$ cat config.mk
export PLATFORM = asap7
export DESIGN_NAME = version_store_ctrl_flat
export DESIGN_NICKNAME = d
export VERILOG_FILES = /design/src/rtl/version_store_ctrl_if.sv /design/src/rtl/version_store_ctrl.sv /design/src/flat_wrapper.sv
export SDC_FILE = /design/constraint.sdc
export NUM_CORES = 1
export LEC_CHECK = 0
export ABC_AREA = 1
export BUFFER_PORTS_ARGS = -buffer_cell BUFx2_ASAP7_75t_R
export CAP_MARGIN = 30
export CELL_PAD_IN_SITES_DETAIL_PLACEMENT = 0
export CELL_PAD_IN_SITES_GLOBAL_PLACEMENT = 2
export CORE_ASPECT_RATIO = 1.25
export CORE_MARGIN = 1.2
export CORE_UTILIZATION = 42
export CORNER = BC
export DETAILED_ROUTE_END_ITERATION = 10
export GPL_ROUTABILITY_DRIVEN = 1
export GPL_TIMING_DRIVEN = 1
export PLACE_DENSITY_LB_ADDON = 0.1
export SLEW_MARGIN = 5
export SYNTH_ARGS = -nofsm -noshare
export SYNTH_HDL_FRONTEND = slang
export SYNTH_SLANG_ARGS = --single-unit
$ cat constraint.sdc
# times in ps, capacitances in fF
create_clock -name clk -period 1010 [get_ports clk]
set_input_delay 202 -clock clk [delete_from_list [all_inputs] [get_ports clk]]
set_output_delay 202 -clock clk [all_outputs]
set_load 0.5 [all_outputs]
$ cat src/rtl/version_store_ctrl_if.sv
// Write, read-request and read-response channels of the versioned store.
// Each channel completes a transfer on the rising edge where valid && ready.
interface version_store_ctrl_if #(
    parameter int DATA_WIDTH    = 32,
    parameter int VERSION_WIDTH = 4
);
    logic                     wrValid;
    logic                     wrReady;
    logic [VERSION_WIDTH-1:0] wrVersion;
    logic [DATA_WIDTH-1:0]    wrData;
    logic                     rdValid;
    logic                     rdReady;
    logic [VERSION_WIDTH-1:0] rdVersion;
    logic                     respValid;
    logic                     respReady;
    logic                     respHit;
    logic [VERSION_WIDTH-1:0] respVersion;
    logic [DATA_WIDTH-1:0]    respData;

    modport master (
        output wrValid, wrVersion, wrData, rdValid, rdVersion, respReady,
        input  wrReady, rdReady, respValid, respHit, respVersion, respData
    );

    modport slave (
        input  wrValid, wrVersion, wrData, rdValid, rdVersion, respReady,
        output wrReady, rdReady, respValid, respHit, respVersion, respData
    );
endinterface

$ cat src/rtl/version_store_ctrl.sv
// Versioned slot bank: accepts versioned writes and answers "newest version
// strictly below X" reads with a one-slot-per-cycle scan over a frozen bank.
module version_store_ctrl #(
    parameter int DATA_WIDTH    = 32,
    parameter int VERSION_WIDTH = 4,
    parameter int VERSION_NUM   = 4
) (
    input  logic                               clk,
    input  logic                               rst,
    version_store_ctrl_if.slave                bus,
    output logic [$clog2(VERSION_NUM+1)-1:0]   o_count,
    output logic [1:0]                         o_state
);
    localparam int IW = $clog2(VERSION_NUM);
    localparam int CW = $clog2(VERSION_NUM + 1);

    typedef enum logic [1:0] {
        S_IDLE = 2'd0,
        S_SCAN = 2'd1,
        S_RESP = 2'd2
    } state_t;

    state_t r_state;
    state_t w_next_state;

    logic [VERSION_NUM-1:0]   r_valid;
    logic [VERSION_WIDTH-1:0] r_ver  [VERSION_NUM];
    logic [DATA_WIDTH-1:0]    r_data [VERSION_NUM];
    logic [CW-1:0]            r_count;

    logic [VERSION_WIDTH-1:0] r_limit;
    logic [IW-1:0]            r_idx;
    logic                     r_best_hit;
    logic [VERSION_WIDTH-1:0] r_best_ver;
    logic [IW-1:0]            r_best_idx;
    logic                     r_resp_hit;
    logic [VERSION_WIDTH-1:0] r_resp_ver;
    logic [DATA_WIDTH-1:0]    r_resp_data;

    logic                     w_wr_fire;
    logic                     w_rd_fire;
    logic                     w_scan_last;
    logic                     w_take;
    logic                     w_nb_hit;
    logic [VERSION_WIDTH-1:0] w_nb_ver;
    logic [IW-1:0]            w_nb_idx;
    logic                     w_match_found;
    logic [IW-1:0]            w_match_idx;
    logic                     w_free_found;
    logic [IW-1:0]            w_free_idx;
    logic [IW-1:0]            w_victim_idx;
    logic [VERSION_WIDTH-1:0] w_victim_ver;
    logic [IW-1:0]            w_wr_idx;
    logic                     w_wr_new;

    // Readies are forced low during reset so nothing is advertised mid-reset.
    assign bus.wrReady     = (r_state == S_IDLE) && !rst;
    assign bus.rdReady     = (r_state == S_IDLE) && !rst && !bus.wrValid;
    assign bus.respValid   = (r_state == S_RESP);
    assign bus.respHit     = r_resp_hit;
    assign bus.respVersion = r_resp_ver;
    assign bus.respData    = r_resp_data;
    assign o_count         = r_count;
    assign o_state         = r_state;

    assign w_wr_fire   = bus.wrValid && bus.wrReady;
    assign w_rd_fire   = bus.rdValid && bus.rdReady;
    assign w_scan_last = (r_idx == IW'(VERSION_NUM - 1));

    always_ff @(posedge clk or posedge rst) begin
        if (rst) r_state <= S_IDLE;
        else     r_state <= w_next_state;
    end

    always_comb begin
        w_next_state = r_state;
        case (r_state)
            S_IDLE:  if (w_rd_fire)     w_next_state = S_SCAN;
            S_SCAN:  if (w_scan_last)   w_next_state = S_RESP;
            S_RESP:  if (bus.respReady) w_next_state = S_IDLE;
            default:                    w_next_state = S_IDLE;
        endcase
    end

    // Victim search assumes a full bank; it is only used when no slot is free.
    always_comb begin
        w_match_found = 1'b0;
        w_match_idx   = '0;
        w_free_found  = 1'b0;
        w_free_idx    = '0;
        w_victim_idx  = '0;
        w_victim_ver  = r_ver[0];
        for (int i = 0; i < VERSION_NUM; i++) begin
            if (!w_match_found && r_valid[i] && (r_ver[i] == bus.wrVersion)) begin
                w_match_found = 1'b1;
                w_match_idx   = IW'(i);
            end
            if (!w_free_found && !r_valid[i]) begin
                w_free_found = 1'b1;
                w_free_idx   = IW'(i);
            end
            if (r_ver[i] < w_victim_ver) begin
                w_victim_ver = r_ver[i];
                w_victim_idx = IW'(i);
            end
        end
    end

    always_comb begin
        w_wr_new = !w_match_found && w_free_found;
        if (w_match_found)     w_wr_idx = w_match_idx;
        else if (w_free_found) w_wr_idx = w_free_idx;
        else                   w_wr_idx = w_victim_idx;
    end

    always_ff @(posedge clk or posedge rst) begin
        if (rst) begin
            r_valid <= '0;
            r_count <= '0;
            for (int i = 0; i < VERSION_NUM; i++) begin
                r_ver[i]  <= '0;
                r_data[i] <= '0;
            end
        end else if (w_wr_fire) begin
            r_valid[w_wr_idx] <= 1'b1;
            r_ver[w_wr_idx]   <= bus.wrVersion;
            r_data[w_wr_idx]  <= bus.wrData;
            if (w_wr_new) r_count <= r_count + CW'(1);
        end
    end

    // Best-so-far including the slot under the scan pointer this cycle.
    always_comb begin
        w_take   = r_valid[r_idx] && (r_ver[r_idx] < r_limit) &&
                   (!r_best_hit || (r_ver[r_idx] > r_best_ver));
        w_nb_hit = r_best_hit;
        w_nb_ver = r_best_ver;
        w_nb_idx = r_best_idx;
        if (w_take) begin
            w_nb_hit = 1'b1;
            w_nb_ver = r_ver[r_idx];
            w_nb_idx = r_idx;
        end
    end

    always_ff @(posedge clk or posedge rst) begin
        if (rst) begin
            r_limit     <= '0;
            r_idx       <= '0;
            r_best_hit  <= 1'b0;
            r_best_ver  <= '0;
            r_best_idx  <= '0;
            r_resp_hit  <= 1'b0;
            r_resp_ver  <= '0;
            r_resp_data <= '0;
        end else begin
            case (r_state)
                S_IDLE: begin
                    if (w_rd_fire) begin
                        r_limit    <= bus.rdVersion;
                        r_idx      <= '0;
                        r_best_hit <= 1'b0;
                        r_best_ver <= '0;
                        r_best_idx <= '0;
                    end
                end
                S_SCAN: begin
                    r_best_hit <= w_nb_hit;
                    r_best_ver <= w_nb_ver;
                    r_best_idx <= w_nb_idx;
                    r_idx      <= r_idx + IW'(1);
                    if (w_scan_last) begin
                        r_resp_hit  <= w_nb_hit;
                        r_resp_ver  <= w_nb_hit ? w_nb_ver : '0;
                        r_resp_data <= w_nb_hit ? r_data[w_nb_idx] : '0;
                    end
                end
                S_RESP: begin
                    if (bus.respReady) begin
                        r_resp_hit  <= 1'b0;
                        r_resp_ver  <= '0;
                        r_resp_data <= '0;
                    end
                end
                default: ;
            endcase
        end
    end
endmodule
$ cat src/flat_wrapper.sv
// flat-port wrapper written by rule: the top's interface ports become plain ports
module version_store_ctrl_flat 
#(
    parameter int DATA_WIDTH    = 32,
    parameter int VERSION_WIDTH = 4,
    parameter int VERSION_NUM   = 4
)
  (clk, rst, o_count, o_state, bus_wrValid, bus_wrVersion, bus_wrData, bus_rdValid, bus_rdVersion, bus_respReady, bus_wrReady, bus_rdReady, bus_respValid, bus_respHit, bus_respVersion, bus_respData);
  version_store_ctrl_if #(.DATA_WIDTH(DATA_WIDTH), .VERSION_WIDTH(VERSION_WIDTH)) bus_i ();
  input  logic clk;
  input  logic rst;
  output logic [$clog2(VERSION_NUM+1)-1:0] o_count;
  output logic [1:0] o_state;
  input wire logic [$bits(bus_i.wrValid)-1:0] bus_wrValid;
  input wire logic [$bits(bus_i.wrVersion)-1:0] bus_wrVersion;
  input wire logic [$bits(bus_i.wrData)-1:0] bus_wrData;
  input wire logic [$bits(bus_i.rdValid)-1:0] bus_rdValid;
  input wire logic [$bits(bus_i.rdVersion)-1:0] bus_rdVersion;
  input wire logic [$bits(bus_i.respReady)-1:0] bus_respReady;
  output wire logic [$bits(bus_i.wrReady)-1:0] bus_wrReady;
  output wire logic [$bits(bus_i.rdReady)-1:0] bus_rdReady;
  output wire logic [$bits(bus_i.respValid)-1:0] bus_respValid;
  output wire logic [$bits(bus_i.respHit)-1:0] bus_respHit;
  output wire logic [$bits(bus_i.respVersion)-1:0] bus_respVersion;
  output wire logic [$bits(bus_i.respData)-1:0] bus_respData;
  assign bus_i.wrValid = bus_wrValid;
  assign bus_i.wrVersion = bus_wrVersion;
  assign bus_i.wrData = bus_wrData;
  assign bus_i.rdValid = bus_rdValid;
  assign bus_i.rdVersion = bus_rdVersion;
  assign bus_i.respReady = bus_respReady;
  assign bus_wrReady = bus_i.wrReady;
  assign bus_rdReady = bus_i.rdReady;
  assign bus_respValid = bus_i.respValid;
  assign bus_respHit = bus_i.respHit;
  assign bus_respVersion = bus_i.respVersion;
  assign bus_respData = bus_i.respData;
  version_store_ctrl #(.DATA_WIDTH(DATA_WIDTH), .VERSION_WIDTH(VERSION_WIDTH), .VERSION_NUM(VERSION_NUM)) u_core (.clk(clk), .rst(rst), .bus(bus_i), .o_count(o_count), .o_state(o_state));
endmodule
* Word level (Yosys, flattened, before mapping)
Cells that the tools add are included.
Storage, ports and cells: bits of input ports 45, output and inout bits 45, register bits after elaboration 203, logic and storage cells 149, bits in writable memories 0, bits in latches 0, memory bits (read-only) 0, memories kept 0
Operators by class: divide/modulo/power cells 0, equality and inequality tests 10, add/subtract/negate cells 2, multipliers 0, multiplexer cells 62, bitwise logic cells 4, reductions and logical operators 40, shifts and indexed selects 0, $lt $le $gt $ge 12
Operators with widths (number):
- two-way mux 32 bit | 6
- bitwise mux 128 bit | 1
- binary-select mux 32 bit (select 2 bit) | 1
- demux 32 bit (select 2 bit) | 1
- case mux 32 bit (2 select lines) | 1
- two-way mux 4 bit | 10
- two-way mux 2 bit | 13
- logical AND 1 bit | 19
- two-way mux 1 bit | 17
- bitwise mux 16 bit | 1
- equality test 4 bit | 4
- < comparator 4 bit | 4
- case mux 4 bit (2 select lines) | 2
- logical NOT 1 bit | 12
- greater-or-equal comparator 3 bit (second input constant) | 3
- NOT 2 -> 3 bit | 3
- binary-select mux 4 bit (select 2 bit) | 1
- demux 4 bit (select 2 bit) | 1
- case mux 2 bit (2 select lines) | 2
- < comparator 2 x 3 -> 1 bit (second input constant) | 2
- case mux 2 bit (3 select lines) | 1
- AND reduction 2 bit | 3
- AND reduction 3 bit | 2
- equality test 2 bit (second input constant) | 2
- other kinds (15) | 18

* Longest topological paths before layout
Gate-level depths: netlist of the first run.
depth in word-level cells 22, gate-level depth with buffers 23, gate-level depth less buffers 18

* Least setup slack after synthesis of the first run
OpenSTA, ideal clock, no wires.
path kind input-to-output, from input port rst, to output port bus_rdReady, buffers on the path 0, data required time 808.0 ps, arrival time 739.6 ps, stages 3, path slack 68.4 ps, cell sequence INVx1 > AND3x1 > AND2x2
On the way: word-level cells in the longest chain between the ends 3
RTL lines:
- start, declared | line flat_wrapper.sv:11 | input logic rst;
- logical NOT 1 bit
- logical AND 1 bit
- named net bus_wrReady | line flat_wrapper.sv:20 | output wire logic [$bits(bus_i.wrReady)-1:0] bus_wrReady;
- logical AND 1 bit | line version_store_ctrl.sv:58 | assign bus.rdReady = (r_state == S_IDLE) && !rst && !bus.wrValid;
- end, declared | line flat_wrapper.sv:21 | output wire logic [$bits(bus_i.rdReady)-1:0] bus_rdReady;
The timed path passes the listed nets, and every way through them passes these cells.

* Final worst setup path of the first run
from register u_core.r_ver[11] in the netlist's numbering, to register u_core.r_data[68] in the netlist's numbering
On the way: word-level cells in the longest chain between the ends 18, elaborated cells between the ends (all ways) 31, those cells by class order compare (5); eq/ne (1); mux (16); bitwise (1); reduce/logical (8)
RTL lines:
- start, declared | line version_store_ctrl.sv:27 | logic [VERSION_WIDTH-1:0] r_ver [VERSION_NUM];
- start signal, assigned by index | line version_store_ctrl.sv:126 | r_ver[w_wr_idx] <= bus.wrVersion;
- branches (longest 11 deep; another with < comparator 4 bit)
- two-way mux 2 bit * | line version_store_ctrl.sv:111 | if (w_match_found) w_wr_idx = w_match_idx;
- NOT 2 -> 3 bit (implied by the code) * | line version_store_ctrl.sv:127 | r_data[w_wr_idx] <= bus.wrData;
- greater-or-equal comparator 3 bit (implied by the code) / < comparator 3 x 1 -> 1 bit (equally long branches) | line version_store_ctrl.sv:127
- logical AND 1 bit (implied by the code) | line version_store_ctrl.sv:127
- two-way mux 32 bit (implied by the code) | line version_store_ctrl.sv:127
- demux 32 bit (select 2 bit) * | line version_store_ctrl.sv:127
- bitwise mux 128 bit * | line version_store_ctrl.sv:127
- end signal, assigned by index | line version_store_ctrl.sv:127
- end, declared | line version_store_ctrl.sv:28 | logic [DATA_WIDTH-1:0] r_data [VERSION_NUM];
Mark *: on every way between the ends. A chain may end at the register's enable or synchronous reset.

==> impl_results.md, run 1 <==
* Wire length per cell at about 2.3 um
* Total of buffers placed on input and output ports at 89
* Number of core rows at just under 90
* Number of DRC violations after detailed routing at 0
* Seq cells post-synth at 203
* Slew at the pin with the worst max-slew slack at about 210 ps
* Final ANT Viol Nets at 0
* Post-route core utilization at roughly 47%
* Cell at the slowest stage of the critical path: INVx3_ASAP7_75t_R
* DRT Pass-1 Iters at 4
* Area added between synthesis and finish at 10.6%
* TritonCTS clock tree: done
* Number of synthesis warnings at 1
* Clk slew on worst S/H paths at 17 ps
* Worst slew margin relative to its limit at 34.4%
* Fraction of final layout cells sized beyond drive strength 1 at between 10 and 15%
* Clock buffer count from CTS at 13
* Cell type group with the largest total delay on the critical path: compound AO/OA/AOI/OAI gates
* Area of the core region at ~460 sq um
* Number of vias in the routed layout at ~13k
* Status: complete, no violations
* Overflow left after global routing at 0
* Cell repeated most along the worst path: AOI21x1_ASAP7_75t_R
* CTS Buffer Depth at 3
* Number of slew-limit violations in the final report at 0
* Number of post-CTS setup repair buffers at 0
* Initial Utilization at between 40% and 50%
* Leading cell type in the layout, fill and taps excluded: OAI21x1_ASAP7_75t_R
* Data required time of the critical path at around 1100 ps
* Largest stage delay on the critical path at 97 ps
* Half-perimeter wire length after placement at approximately 2.6 mm
* Global routing usage summed across all routing layers at 8.79%
* Count of mapped cells out of synthesis at around 1.4k
* Setup repair after global routing missed its margin: no
* Clock period minus worst slack at ~700 ps
* Setup_tns at 0 ps
* Final weighted congestion of routability-driven global placement at around 0.55
* Max-capacitance violation count at 0
* CTS Root Cell: BUFx8_ASAP7_75t_R
* Global-route wire length before repair at about 6.6 mm
* Number of buffers inserted for hold repair after clock tree synthesis at 0
* Setup WS post-layout at roughly 330 ps
* Commonest cells after routing, fill and taps aside: 264 x OAI21x1_ASAP7_75t_R, 250 x NAND2x1_ASAP7_75t_R, 220 x INVx1_ASAP7_75t_R
* Worst Path Class, Setup: flop to flop
* Share of the yosys chip area belonging to registers at between 30 and 40%
* Final count of hold timing violations at 0
* Cells along the critical path: XNOR2x1, AOI21x1, INVx3, OAI21x1, AOI21x1, AOI21x1, OAI21x1, NAND2x1, AOI21x1, AOI21x1, OAI21x1, AOI21x1, NOR3x2, INVx3, BUFx16f, BUFx3, OAI21x1, NAND2x1
* Worst slack at placement at roughly 320 ps
* Pin count of the biggest net entering global routing at between 90 and 100
* Via count of the first global-routing pass at 12.0k
* Number of top-level design ports at 90
* Min Hold Slack at approximately 45 ps
* Clock insertion delay at the later pin of the skew report at ~63 ps
* DRC marker count from the first detailed-route iteration at ~190
* TritonCTS Sinks at about 200
* Antenna Cells at 0
* Count of cells resized by post-cts repair at 0
* Avg Synthesized Cell Area at between 0.1 and 0.15 sq um
* Vias per std cell at between 6 and 7
* Highest fanout seen on the critical path at 35
* Post-detailed-routing wire length at 4.22 mm
* Worst Hold Class: flop to flop
* Die area at approximately 580 sq um
* Capturing element type of the critical path: flop
* Worst Path Buf+Inv at 4
* Max H-tree Level at 1
* Chip height at 26.6 um
* Post-Syn Area at between 150 and 200 sq um
* Share of the clock period used by the worst path at around two thirds
* Data arrival time of the critical path at between 700 and 800 ps
* # setup viols final at 0
* Nets at 1708
* Count of distinct cell types in the synthesized netlist at 36
* Die width at between 20 and 25 um
* Critical path launch point type: flop
* Peak clock frequency supported by timing at 1.47 GHz
* Clock Skew at around 6.4 ps
## cell type report
| cell class | count | area (sq um) |
|---|---|---|
| tie | 203 | 8.88 |
| fill | 2450 | 245 |
| timing repair buffer | 111 | 10.2 |
| multi-input combinational | 903 | 102 |
| inverter | 228 | 10.1 |
| clock buffer | 18 | 4.51 |
| clock inverter | 3 | 0.496 |
| sequential | 203 | 77.0 |
| tap | 178 | 5.19 |
## synth_stat cells, drive strengths merged
library cell / number / area [sq um]
AND2: 46 / 4.02
AND3: 7 / 0.612
AND5: 1 / 0.117
AO21: 25 / 2.19
AO221: 1 / 0.146
AO32: 12 / 1.40
AOI21: 28 / 3.27
AOI211: 33 / 5.77
AOI22: 1 / 0.146
AOI221: 1 / 0.204
BUF: 109 / 8.53
DFFASRHQN: 203 / 77.0
INV: 228 / 10.1
MAJ: 1 / 0.131
NAND2: 252 / 22.1
NAND3: 114 / 18.3
NOR2: 74 / 6.47
NOR3: 1 / 0.160
OA21: 14 / 1.43
OA211: 2 / 0.233
OA22: 1 / 0.146
OAI21: 264 / 30.8
OAI22: 1 / 0.146
OR4: 2 / 0.204
OR5: 2 / 0.233
TIEHI: 1 / 0.0437
XNOR2: 10 / 1.62
XOR2: 10 / 1.60
## worst reg2reg max path: stages, from the launching register on
cell and delay (ps):
DFFASRHQNx1_ASAP7_75t_R 69, XNOR2x1_ASAP7_75t_R 31, AOI21x1_ASAP7_75t_R 46, INVx3_ASAP7_75t_R 21, OAI21x1_ASAP7_75t_R 19, AOI21x1_ASAP7_75t_R 15
AOI21x1_ASAP7_75t_R 24, OAI21x1_ASAP7_75t_R 43, NAND2x1_ASAP7_75t_R 33, AOI21x1_ASAP7_75t_R 13, AOI21x1_ASAP7_75t_R 17, OAI21x1_ASAP7_75t_R 18
AOI21x1_ASAP7_75t_R 22, NOR3x2_ASAP7_75t_R 56, INVx3_ASAP7_75t_R 119, BUFx16f_ASAP7_75t_R 42, BUFx3_ASAP7_75t_R 49, OAI21x1_ASAP7_75t_R 14
NAND2x1_ASAP7_75t_R 13
## metal layers
metal  wire length [um]  up-vias  track usage, %
M1                    -     4816               -
M2                 1690     7399            20.3
M3                 2230      441            19.5
M4                  205       82            1.21
M5                   83        2            1.44
M6                    0        0               0
M7                    0        -               0
## through the flow
step                      area (sq um)  std cells
after floorplan                    206       1646
after global placement             211       1820
after detailed placement           213       1825
after CTS                          218       1846
after global routing               218       1847
final                              218       1847
## state kept, by name, indices dropped and copies added (netlist names)
signal / count
u_core.bus.respData: 32
u_core.bus.respHit: 1
u_core.bus.respVersion: 4
u_core.o_count: 3
u_core.o_state: 2
u_core.r_best_hit: 1
u_core.r_best_idx: 2
u_core.r_best_ver: 4
u_core.r_data: 128
u_core.r_idx: 2
u_core.r_limit: 4
u_core.r_valid: 4
u_core.r_ver: 16
## path summary, 6_finish.rpt
| check | from | end | slack (ps) | cells after the start |
|---|---|---|---|---|
| min | u_core.r_data[34]$_DFFE_PP0P_ | u_core.r_data[34]$_DFFE_PP0P_ | 45 | 3 |
| min in group asynchronous | rst | u_core.o_count[2]$_DFFE_PP0P_ | 164 | 2 |
| max | u_core.r_ver[11]$_DFFE_PP0P_ | u_core.r_data[68]$_DFFE_PP0P_ | 328 | 18 |
| max in group asynchronous | rst | u_core.r_ver[7]$_DFFE_PP0P_ | 712 | 3 |
| max reg2reg | u_core.r_ver[11]$_DFFE_PP0P_ | u_core.r_data[68]$_DFFE_PP0P_ | 328 | 18 |
| min reg2reg | u_core.r_data[34]$_DFFE_PP0P_ | u_core.r_data[34]$_DFFE_PP0P_ | 45 | 3 |
## cells by family (layout without fill, tap and decap cells)
family,after synthesis,after routing,synth area share (%)
AND/OR/NAND/NOR,499,499,26.5
AO/OA/AOI/OAI,383,383,23.3
buffers and inverters,337,360,9.44
flip-flops,203,203,39.1
XOR/XNOR,20,20,1.64
adder cells (fa/ha/maj),1,1,0.0666
other,1,203,0.0222
Power of run 1 is not shown: default switching activity piles up to over one toggle a cycle in this logic, so the estimate is an artifact.
==> run 2, diff against run 1 <==
Settings changed: ABC_AREA 1 to 0.
Clock period 1010 ps to 710 ps, I/O delays scaled along.
==> run 2 against run 1 <==
  * Design area is 15% lower
  * Sequential share of layout area is 6.5 points higher
  * Synthesized area is 16% lower
  * Final cell count is 16% lower
  * Via count is 11% lower
  * Core utilization is 0.65 points higher
==> impl_results.md, run 2 <==
* Cell at the slowest stage of the critical path: DFFASRHQNx1_ASAP7_75t_R
* Slew at the pin with the worst max-slew slack at between 150 and 200 ps
* TritonCTS Sinks at around 200
* Die width at approximately 20 um
* Number of top-level design ports at 90
* DRT Pass-1 Iters at 4
* Number of buffers inserted for hold repair after clock tree synthesis at 0
* Cells along the critical path: XOR2x1, AOI21x1, AO32x1, AOI22x1, AO21x2, OA211x2, OR4x1, OA211x2, OA21x2, BUFx6f, BUFx16f, OAI21x1, OA21x2
* Seq cells post-synth at ~200
* Final count of hold timing violations at 0
* Number of slew-limit violations in the final report at 0
* Clock insertion delay at the later pin of the skew report at about 64 ps
* Vias per std cell at 7.26
* Global routing usage summed across all routing layers at a little under a tenth
* Number of post-CTS setup repair buffers at 0
* DP Cell Count at approximately 1.5k
* Share of the clock period used by the worst path at between 70% and 80%
* Top cells by area in the synthesized netlist: DFFASRHQNx1_ASAP7_75t_R 47%, OA21x2_ASAP7_75t_R 9.5%, OAI21x1_ASAP7_75t_R 7.8%, AO21x1_ASAP7_75t_R 6.7%, INVx1_ASAP7_75t_R 3.7%
* Clock Skew at between 6 and 7 ps
* Number of DRC violations after detailed routing at 0
* Placed cell area at 179 sq um
* Finished layout cell area at 184 sq um
* Largest stage delay on the critical path at around 77 ps
* Max-capacitance violation count at 0
* Number of vias in the routed layout at approximately 11k
* CTS Root Cell: BUFx8_ASAP7_75t_R
* Number of synthesis warnings at 1
* Cell with the most instances after synthesis: DFFASRHQNx1_ASAP7_75t_R
* Area of the core region at about 390 sq um
* Post-Syn Area at roughly 170 sq um
* Top post-synthesis cells by count: 203 x DFFASRHQNx1_ASAP7_75t_R, 154 x OA21x2_ASAP7_75t_R, 140 x INVx1_ASAP7_75t_R, 127 x AO21x1_ASAP7_75t_R, 111 x OAI21x1_ASAP7_75t_R
* Cell type group with the largest total delay on the critical path: compound AO/OA/AOI/OAI gates
* Worst Path Class, Setup: flop to flop
* Beginning of the worst register-to-register path: u_core.r_ver[10]$_DFFE_PP0P_
* Total of buffers placed on input and output ports at a little under 90
* Worst Path Buf+Inv at 2
* Overflow left after global routing at 0
* Share of Yosys cell area claimed by the top area cell type at about 47%
* Clock buffer count from CTS at 13
* Count of distinct cell types in the synthesized netlist at 37
* DRC marker count from the first detailed-route iteration at between 150 and 200
* Fillcell total at 2073
* Final ANT Viol Nets at 0
* Worst setup path startpoint: u_core.r_ver[10]$_DFFE_PP0P_
* Worst Hold Class: flop to flop
* Area added between synthesis and finish at 11.5%
* Fraction of final layout cells sized beyond drive strength 1 at about 30%
* Share of the yosys chip area belonging to registers at around 47%
* Worst Hold Launch: u_core.r_best_idx[1]$_DFFE_PP0P_
* Area occupied by registers at 77.0 sq um
* Max H-tree Level at 1
* Half-perimeter wire length after placement at approximately 2.4 mm
* Global-route wire length before repair at slightly below 6 mm
* Wire length per cell at ~2.4 um
* Final weighted congestion of routability-driven global placement at between 0.5 and 0.6
* Async SR Flop Fraction at between 90% and 100%
* Setup repair after global routing missed its margin: no
* Combined area of the multi-input logic cells at approximately 74 sq um
* Pin count of the biggest net entering global routing at 94
* Number of core rows at 81
* Capturing element type of the critical path: flop
* Critical path launch point type: flop
* TritonCTS clock tree: done
* Min Hold Slack at around 46 ps
* Antenna Cells at 0
* Count of mapped cells out of synthesis at 1157
* Count of cells resized by post-cts repair at 0
* Library cell occupying the most area in the post-synthesis netlist: DFFASRHQNx1_ASAP7_75t_R
* Setup_tns at 0 ps
* Largest register FFs at 128
* Nets at roughly 1.4k
* Worst slew margin relative to its limit at a little over two fifths
* Register containing the most flip-flops in the final layout: u_core.r_data
* Initial Utilization at between 40% and 50%
* CTS Buffer Depth at 3
* Data arrival time of the critical path at 601 ps
* Peak clock frequency supported by timing at ~1.8 GHz
* Post-detailed-routing wire length at roughly 3.8 mm
* Final Instance Count excl. Fillers at between 1.5k and 2k
* Chip height at 24.6 um
* Highest fanout seen on the critical path at just under 80
* Avg Synthesized Cell Area at roughly 0.14 sq um
* Via count of the first global-routing pass at 10.3k
* Commonest cells after routing, fill and taps aside: 203 x DFFASRHQNx1_ASAP7_75t_R, 203 x TIEHIx1_ASAP7_75t_R, 154 x OA21x2_ASAP7_75t_R
* Status: complete, no violations
* Data required time of the critical path at about 760 ps
* Clock period minus worst slack at approximately 560 ps
* Dominant register cell in the synthesized netlist: DFFASRHQNx1_ASAP7_75t_R
* Clk slew on worst S/H paths at around 14 ps
* Die area at 495 sq um
* # setup viols final at 0
[run 2: cell count changes in the layout (fill, tap and decap cells not counted), moves of 32 or more]
cell,delta
NAND2x1_ASAP7_75t_R,-194
AO21x1_ASAP7_75t_R,+101
NAND3x1_ASAP7_75t_R,-114
OR2x2_ASAP7_75t_R,+47
AO32x1_ASAP7_75t_R,+32
OAI21x1_ASAP7_75t_R,-153
OA21x2_ASAP7_75t_R,+140
INVx1_ASAP7_75t_R,-81
[run 2: path summary, 6_finish.rpt]
check | end | slack [ps] | cells past startpoint
max | u_core.r_data[90]$_DFFE_PP0P_ | 155 | 13
min | u_core.r_best_idx[1]$_DFFE_PP0P_ | 46 | 2
max reg2reg | u_core.r_data[90]$_DFFE_PP0P_ | 155 | 13
min reg2reg | u_core.r_best_idx[1]$_DFFE_PP0P_ | 46 | 2
max in group asynchronous | u_core.r_data[12]$_DFFE_PP0P_ | 483 | 3
min in group asynchronous | u_core.r_limit[0]$_DFFE_PP0P_ | 98 | 2
[run 2: worst min-delay path, delay by kind of cell, from the launching register on]
family | cells | cell delay (ps)
flops | 1 | 41
simple gates | 1 | 13
compound gates | 1 | 5
[run 2: logic make-up (layout without fill, tap and decap cells)]
family / Yosys count / after routing / synth area share [%]
AND/OR/NAND/NOR: 225 / 225 / 12.1
AO/OA/AOI/OAI: 472 / 472 / 30.3
XOR/XNOR: 19 / 19 / 1.85
other: 1 / 203 / 0.0265
adder cells (fa/ha/maj): 6 / 6 / 0.476
buffers and inverters: 231 / 267 / 8.69
flip-flops: 203 / 203 / 46.6
[run 2: through the flow]
stage | worst slack [ps] | util, %
2_1_floorplan | 146 | -
3_3_place_gp | 176 | 46.2
3_5_place_dp | 178 | 46.4
4_1_cts | 175 | 47.7
5_1_grt | 146 | 47.7
6_report | 155 | 47.7
[run 2: final cells by class]
class	count	share of cell area, %
sequential	203	41.8
multi-input combinational	722	40.1
tie	203	4.82
timing repair buffer	104	4.61
inverter	142	3.41
tap	162	2.56
clock buffer	15	2.25
clock inverter	6	0.435
[run 2: routing by layer]
layer	GRT usage [%]	share of wire, %	wire (um)
M7	0	0	0
M6	0	0	0
M5	1.79	2.4	90
M3	19.6	52	1960
M2	21.5	39	1490
M4	1.50	6.9	261
Power of run 2 is left out for the same reason.
==> run 3, diff against run 2 <==
Clock period 710 ps to 550 ps, I/O delays scaled along.
==> run 3 against run 2 <==
  * Wire length rose by 0.18%
  * Global-route usage increased by 0.077 points
  * Clock skew is 0.28 ps lower
  * Setup slack got worse by 70 ps
  * Clock-buffer cell count increased by 3
  * Register-to-register slack got worse by 70 ps
  * The run now ends with slew limit unresolved
  * Fmax increased by 19%
==> impl_results.md, run 3 (synthesis results as in run 2) <==
* Number of slew-limit violations in the final report at 39
* Largest stage delay on the critical path at 81 ps
* Count of cells resized by post-cts repair at 0
* DRC marker count from the first detailed-route iteration at around 190
* Share of the clock period used by the worst path at between 80% and 90%
* Via count of the first global-routing pass at about 10k
* Number of DRC violations after detailed routing at 0
* Area of the core region at 386 sq um
* Largest register FFs at roughly 130
* Fraction of final layout cells sized beyond drive strength 1 at between 30% and 40%
* CTS Buffer Depth at 3
* DRT Pass-1 Iters at 4
* Post-detailed-routing wire length at about 3.8 mm
* Status: finished with violations
* Number of core rows at 81
* Register containing the most flip-flops in the final layout: u_core.r_data
* Max-capacitance violation count at 0
* # setup viols final at 0
* Worst Hold Class: flop to flop
* Clock insertion delay at the later pin of the skew report at 61 ps
* Clock period minus worst slack at 465 ps
* Clk slew on worst S/H paths at roughly 14 ps
* Worst Path Buf+Inv at 1
* Max H-tree Level at 1
* Worst Path Class, Setup: flop to flop
* Half-perimeter wire length after placement at roughly 2.4 mm
* CTS Root Cell: BUFx8_ASAP7_75t_R
* Pin count of the biggest net entering global routing at approximately 110
* Number of buffers inserted for hold repair after clock tree synthesis at 0
* Global routing usage summed across all routing layers at just over 9%
* Number of post-CTS setup repair buffers at 0
* Area added between synthesis and finish at 12.1%
* Setup repair after global routing missed its margin: no
* Data required time of the critical path at a little under 600 ps
* Total of buffers placed on input and output ports at slightly below 90
* Cells along the critical path: XOR2x1, AOI21x1, AO32x1, OR3x1, AO21x2, OA211x2, OR4x1, OA211x2, OA21x2, BUFx6f, OAI21x1, OA21x2
* Peak clock frequency supported by timing at about 2.1 GHz
* Commonest cells after routing, fill and taps aside: 203 x DFFASRHQNx1_ASAP7_75t_R, 203 x TIEHIx1_ASAP7_75t_R, 154 x OA21x2_ASAP7_75t_R
* Initial Utilization at a little over two fifths
* Clock buffer count from CTS at 13
* Final ANT Viol Nets at 0
* Data arrival time of the critical path at 510 ps
* Final count of hold timing violations at 0
* Nets at between 1k and 1.5k
* Number of top-level design ports at 90
* Vias per std cell at 7.23
* Final weighted congestion of routability-driven global placement at about 0.53
* Cell type group with the largest total delay on the critical path: compound AO/OA/AOI/OAI gates
* Slew at the pin with the worst max-slew slack at approximately 370 ps
* Global-route wire length before repair at around 5.9 mm
* Worst slew margin relative to its limit at -16.2%
* Wire length per cell at between 2 and 2.5 um
* Capturing element type of the critical path: flop
* Antenna Cells at 0
* Clock Skew at 6.02 ps
* Chip height at between 20 and 25 um
* Die width at ~20 um
* Violated checks: slew limit
* Cell at the slowest stage of the critical path: DFFASRHQNx1_ASAP7_75t_R
* Fillcell total at a little over 2k
* Die area at roughly 500 sq um
* Setup_tns at 0 ps
* Critical path launch point type: flop
* TritonCTS Sinks at 203
* TritonCTS clock tree: done
* Number of vias in the routed layout at between 10k and 15k
* Overflow left after global routing at 0
* Highest fanout seen on the critical path at 76
==> run 3: changes by cell type in the layout (fill, tap and decap cells not counted) <==
cell and change:
BUFx3_ASAP7_75t_R +7, BUFx10_ASAP7_75t_R +3, BUFx12_ASAP7_75t_R +2, INVx3_ASAP7_75t_R -2, BUFx2_ASAP7_75t_R +1, BUFx6f_ASAP7_75t_R -1, CKINVDCx6p67_ASAP7_75t_R -1, INVx4_ASAP7_75t_R -1
INVx5_ASAP7_75t_R +1, INVx8_ASAP7_75t_R -1
==> run 3: cell type report <==
cell class | instances | area (sq um) | area share (%)
inverter | 142 | 6.28 | 3.39
tap | 162 | 4.72 | 2.55
sequential | 203 | 77.0 | 41.6
multi-input combinational | 722 | 73.9 | 39.9
timing repair buffer | 113 | 9.58 | 5.17
tie | 203 | 8.88 | 4.79
clock inverter | 2 | 0.175 | 0.0945
clock buffer | 18 | 4.68 | 2.53
==> run 3: worst reg2reg max path, stage by stage (launching register included) <==
cell	delay, ps
DFFASRHQNx1_ASAP7_75t_R	81
XOR2x1_ASAP7_75t_R	28
AOI21x1_ASAP7_75t_R	8
AO32x1_ASAP7_75t_R	44
OR3x1_ASAP7_75t_R	32
AO21x2_ASAP7_75t_R	24
OA211x2_ASAP7_75t_R	28
OR4x1_ASAP7_75t_R	25
OA211x2_ASAP7_75t_R	27
OA21x2_ASAP7_75t_R	29
BUFx6f_ASAP7_75t_R	30
OAI21x1_ASAP7_75t_R	77
OA21x2_ASAP7_75t_R	19
==> run 3: per-layer routing <==
metal | track usage (%) | wire length (um) | vias to the layer above
M2 | 21.8 | 1540 | 6656
M4 | 1.42 | 220 | 63
M3 | 19.7 | 1950 | 435
M1 | - | - | 4160
M5 | 1.86 | 92 | 0
M6 | 0 | 0 | 0
M7 | 0 | 0 | -
==> run 3: per-stage QoR <==
stage / hold WS (ps) / util, % / cell area (sq um) / instances / worst slack (ps)
6_report: 46.4 / 48.0 / 185 / 1565 / 84.6
5_1_grt: 48.4 / 48.0 / 185 / 1565 / 76.3
3_5_place_dp: 46.5 / 46.6 / 180 / 1544 / 101
3_3_place_gp: 46.5 / 46.5 / 179 / 1541 / 105
2_1_floorplan: 42.7 / - / 174 / 1359 / 38.6
4_1_cts: 46.7 / 47.9 / 185 / 1564 / 96.2
==> run 3: path summary, 6_finish.rpt <==
kind / start / endpoint / slack (ps) / depth (start not counted)
max in group asynchronous: rst / u_core.bus.respData[30]$_DFFE_PP0P_ / 339 / 3
min reg2reg: u_core.bus.respVersion[2]$_DFFE_PP0P_ / u_core.bus.respVersion[2]$_DFFE_PP0P_ / 46 / 2
max: u_core.r_ver[10]$_DFFE_PP0P_ / u_core.r_data[78]$_DFFE_PP0P_ / 85 / 12
max reg2reg: u_core.r_ver[10]$_DFFE_PP0P_ / u_core.r_data[78]$_DFFE_PP0P_ / 85 / 12
min in group asynchronous: rst / u_core.bus.respVersion[0]$_DFFE_PP0P_ / 59 / 2
min: u_core.bus.respVersion[2]$_DFFE_PP0P_ / u_core.bus.respVersion[2]$_DFFE_PP0P_ / 46 / 2
Power of run 3 is left out for the same reason.
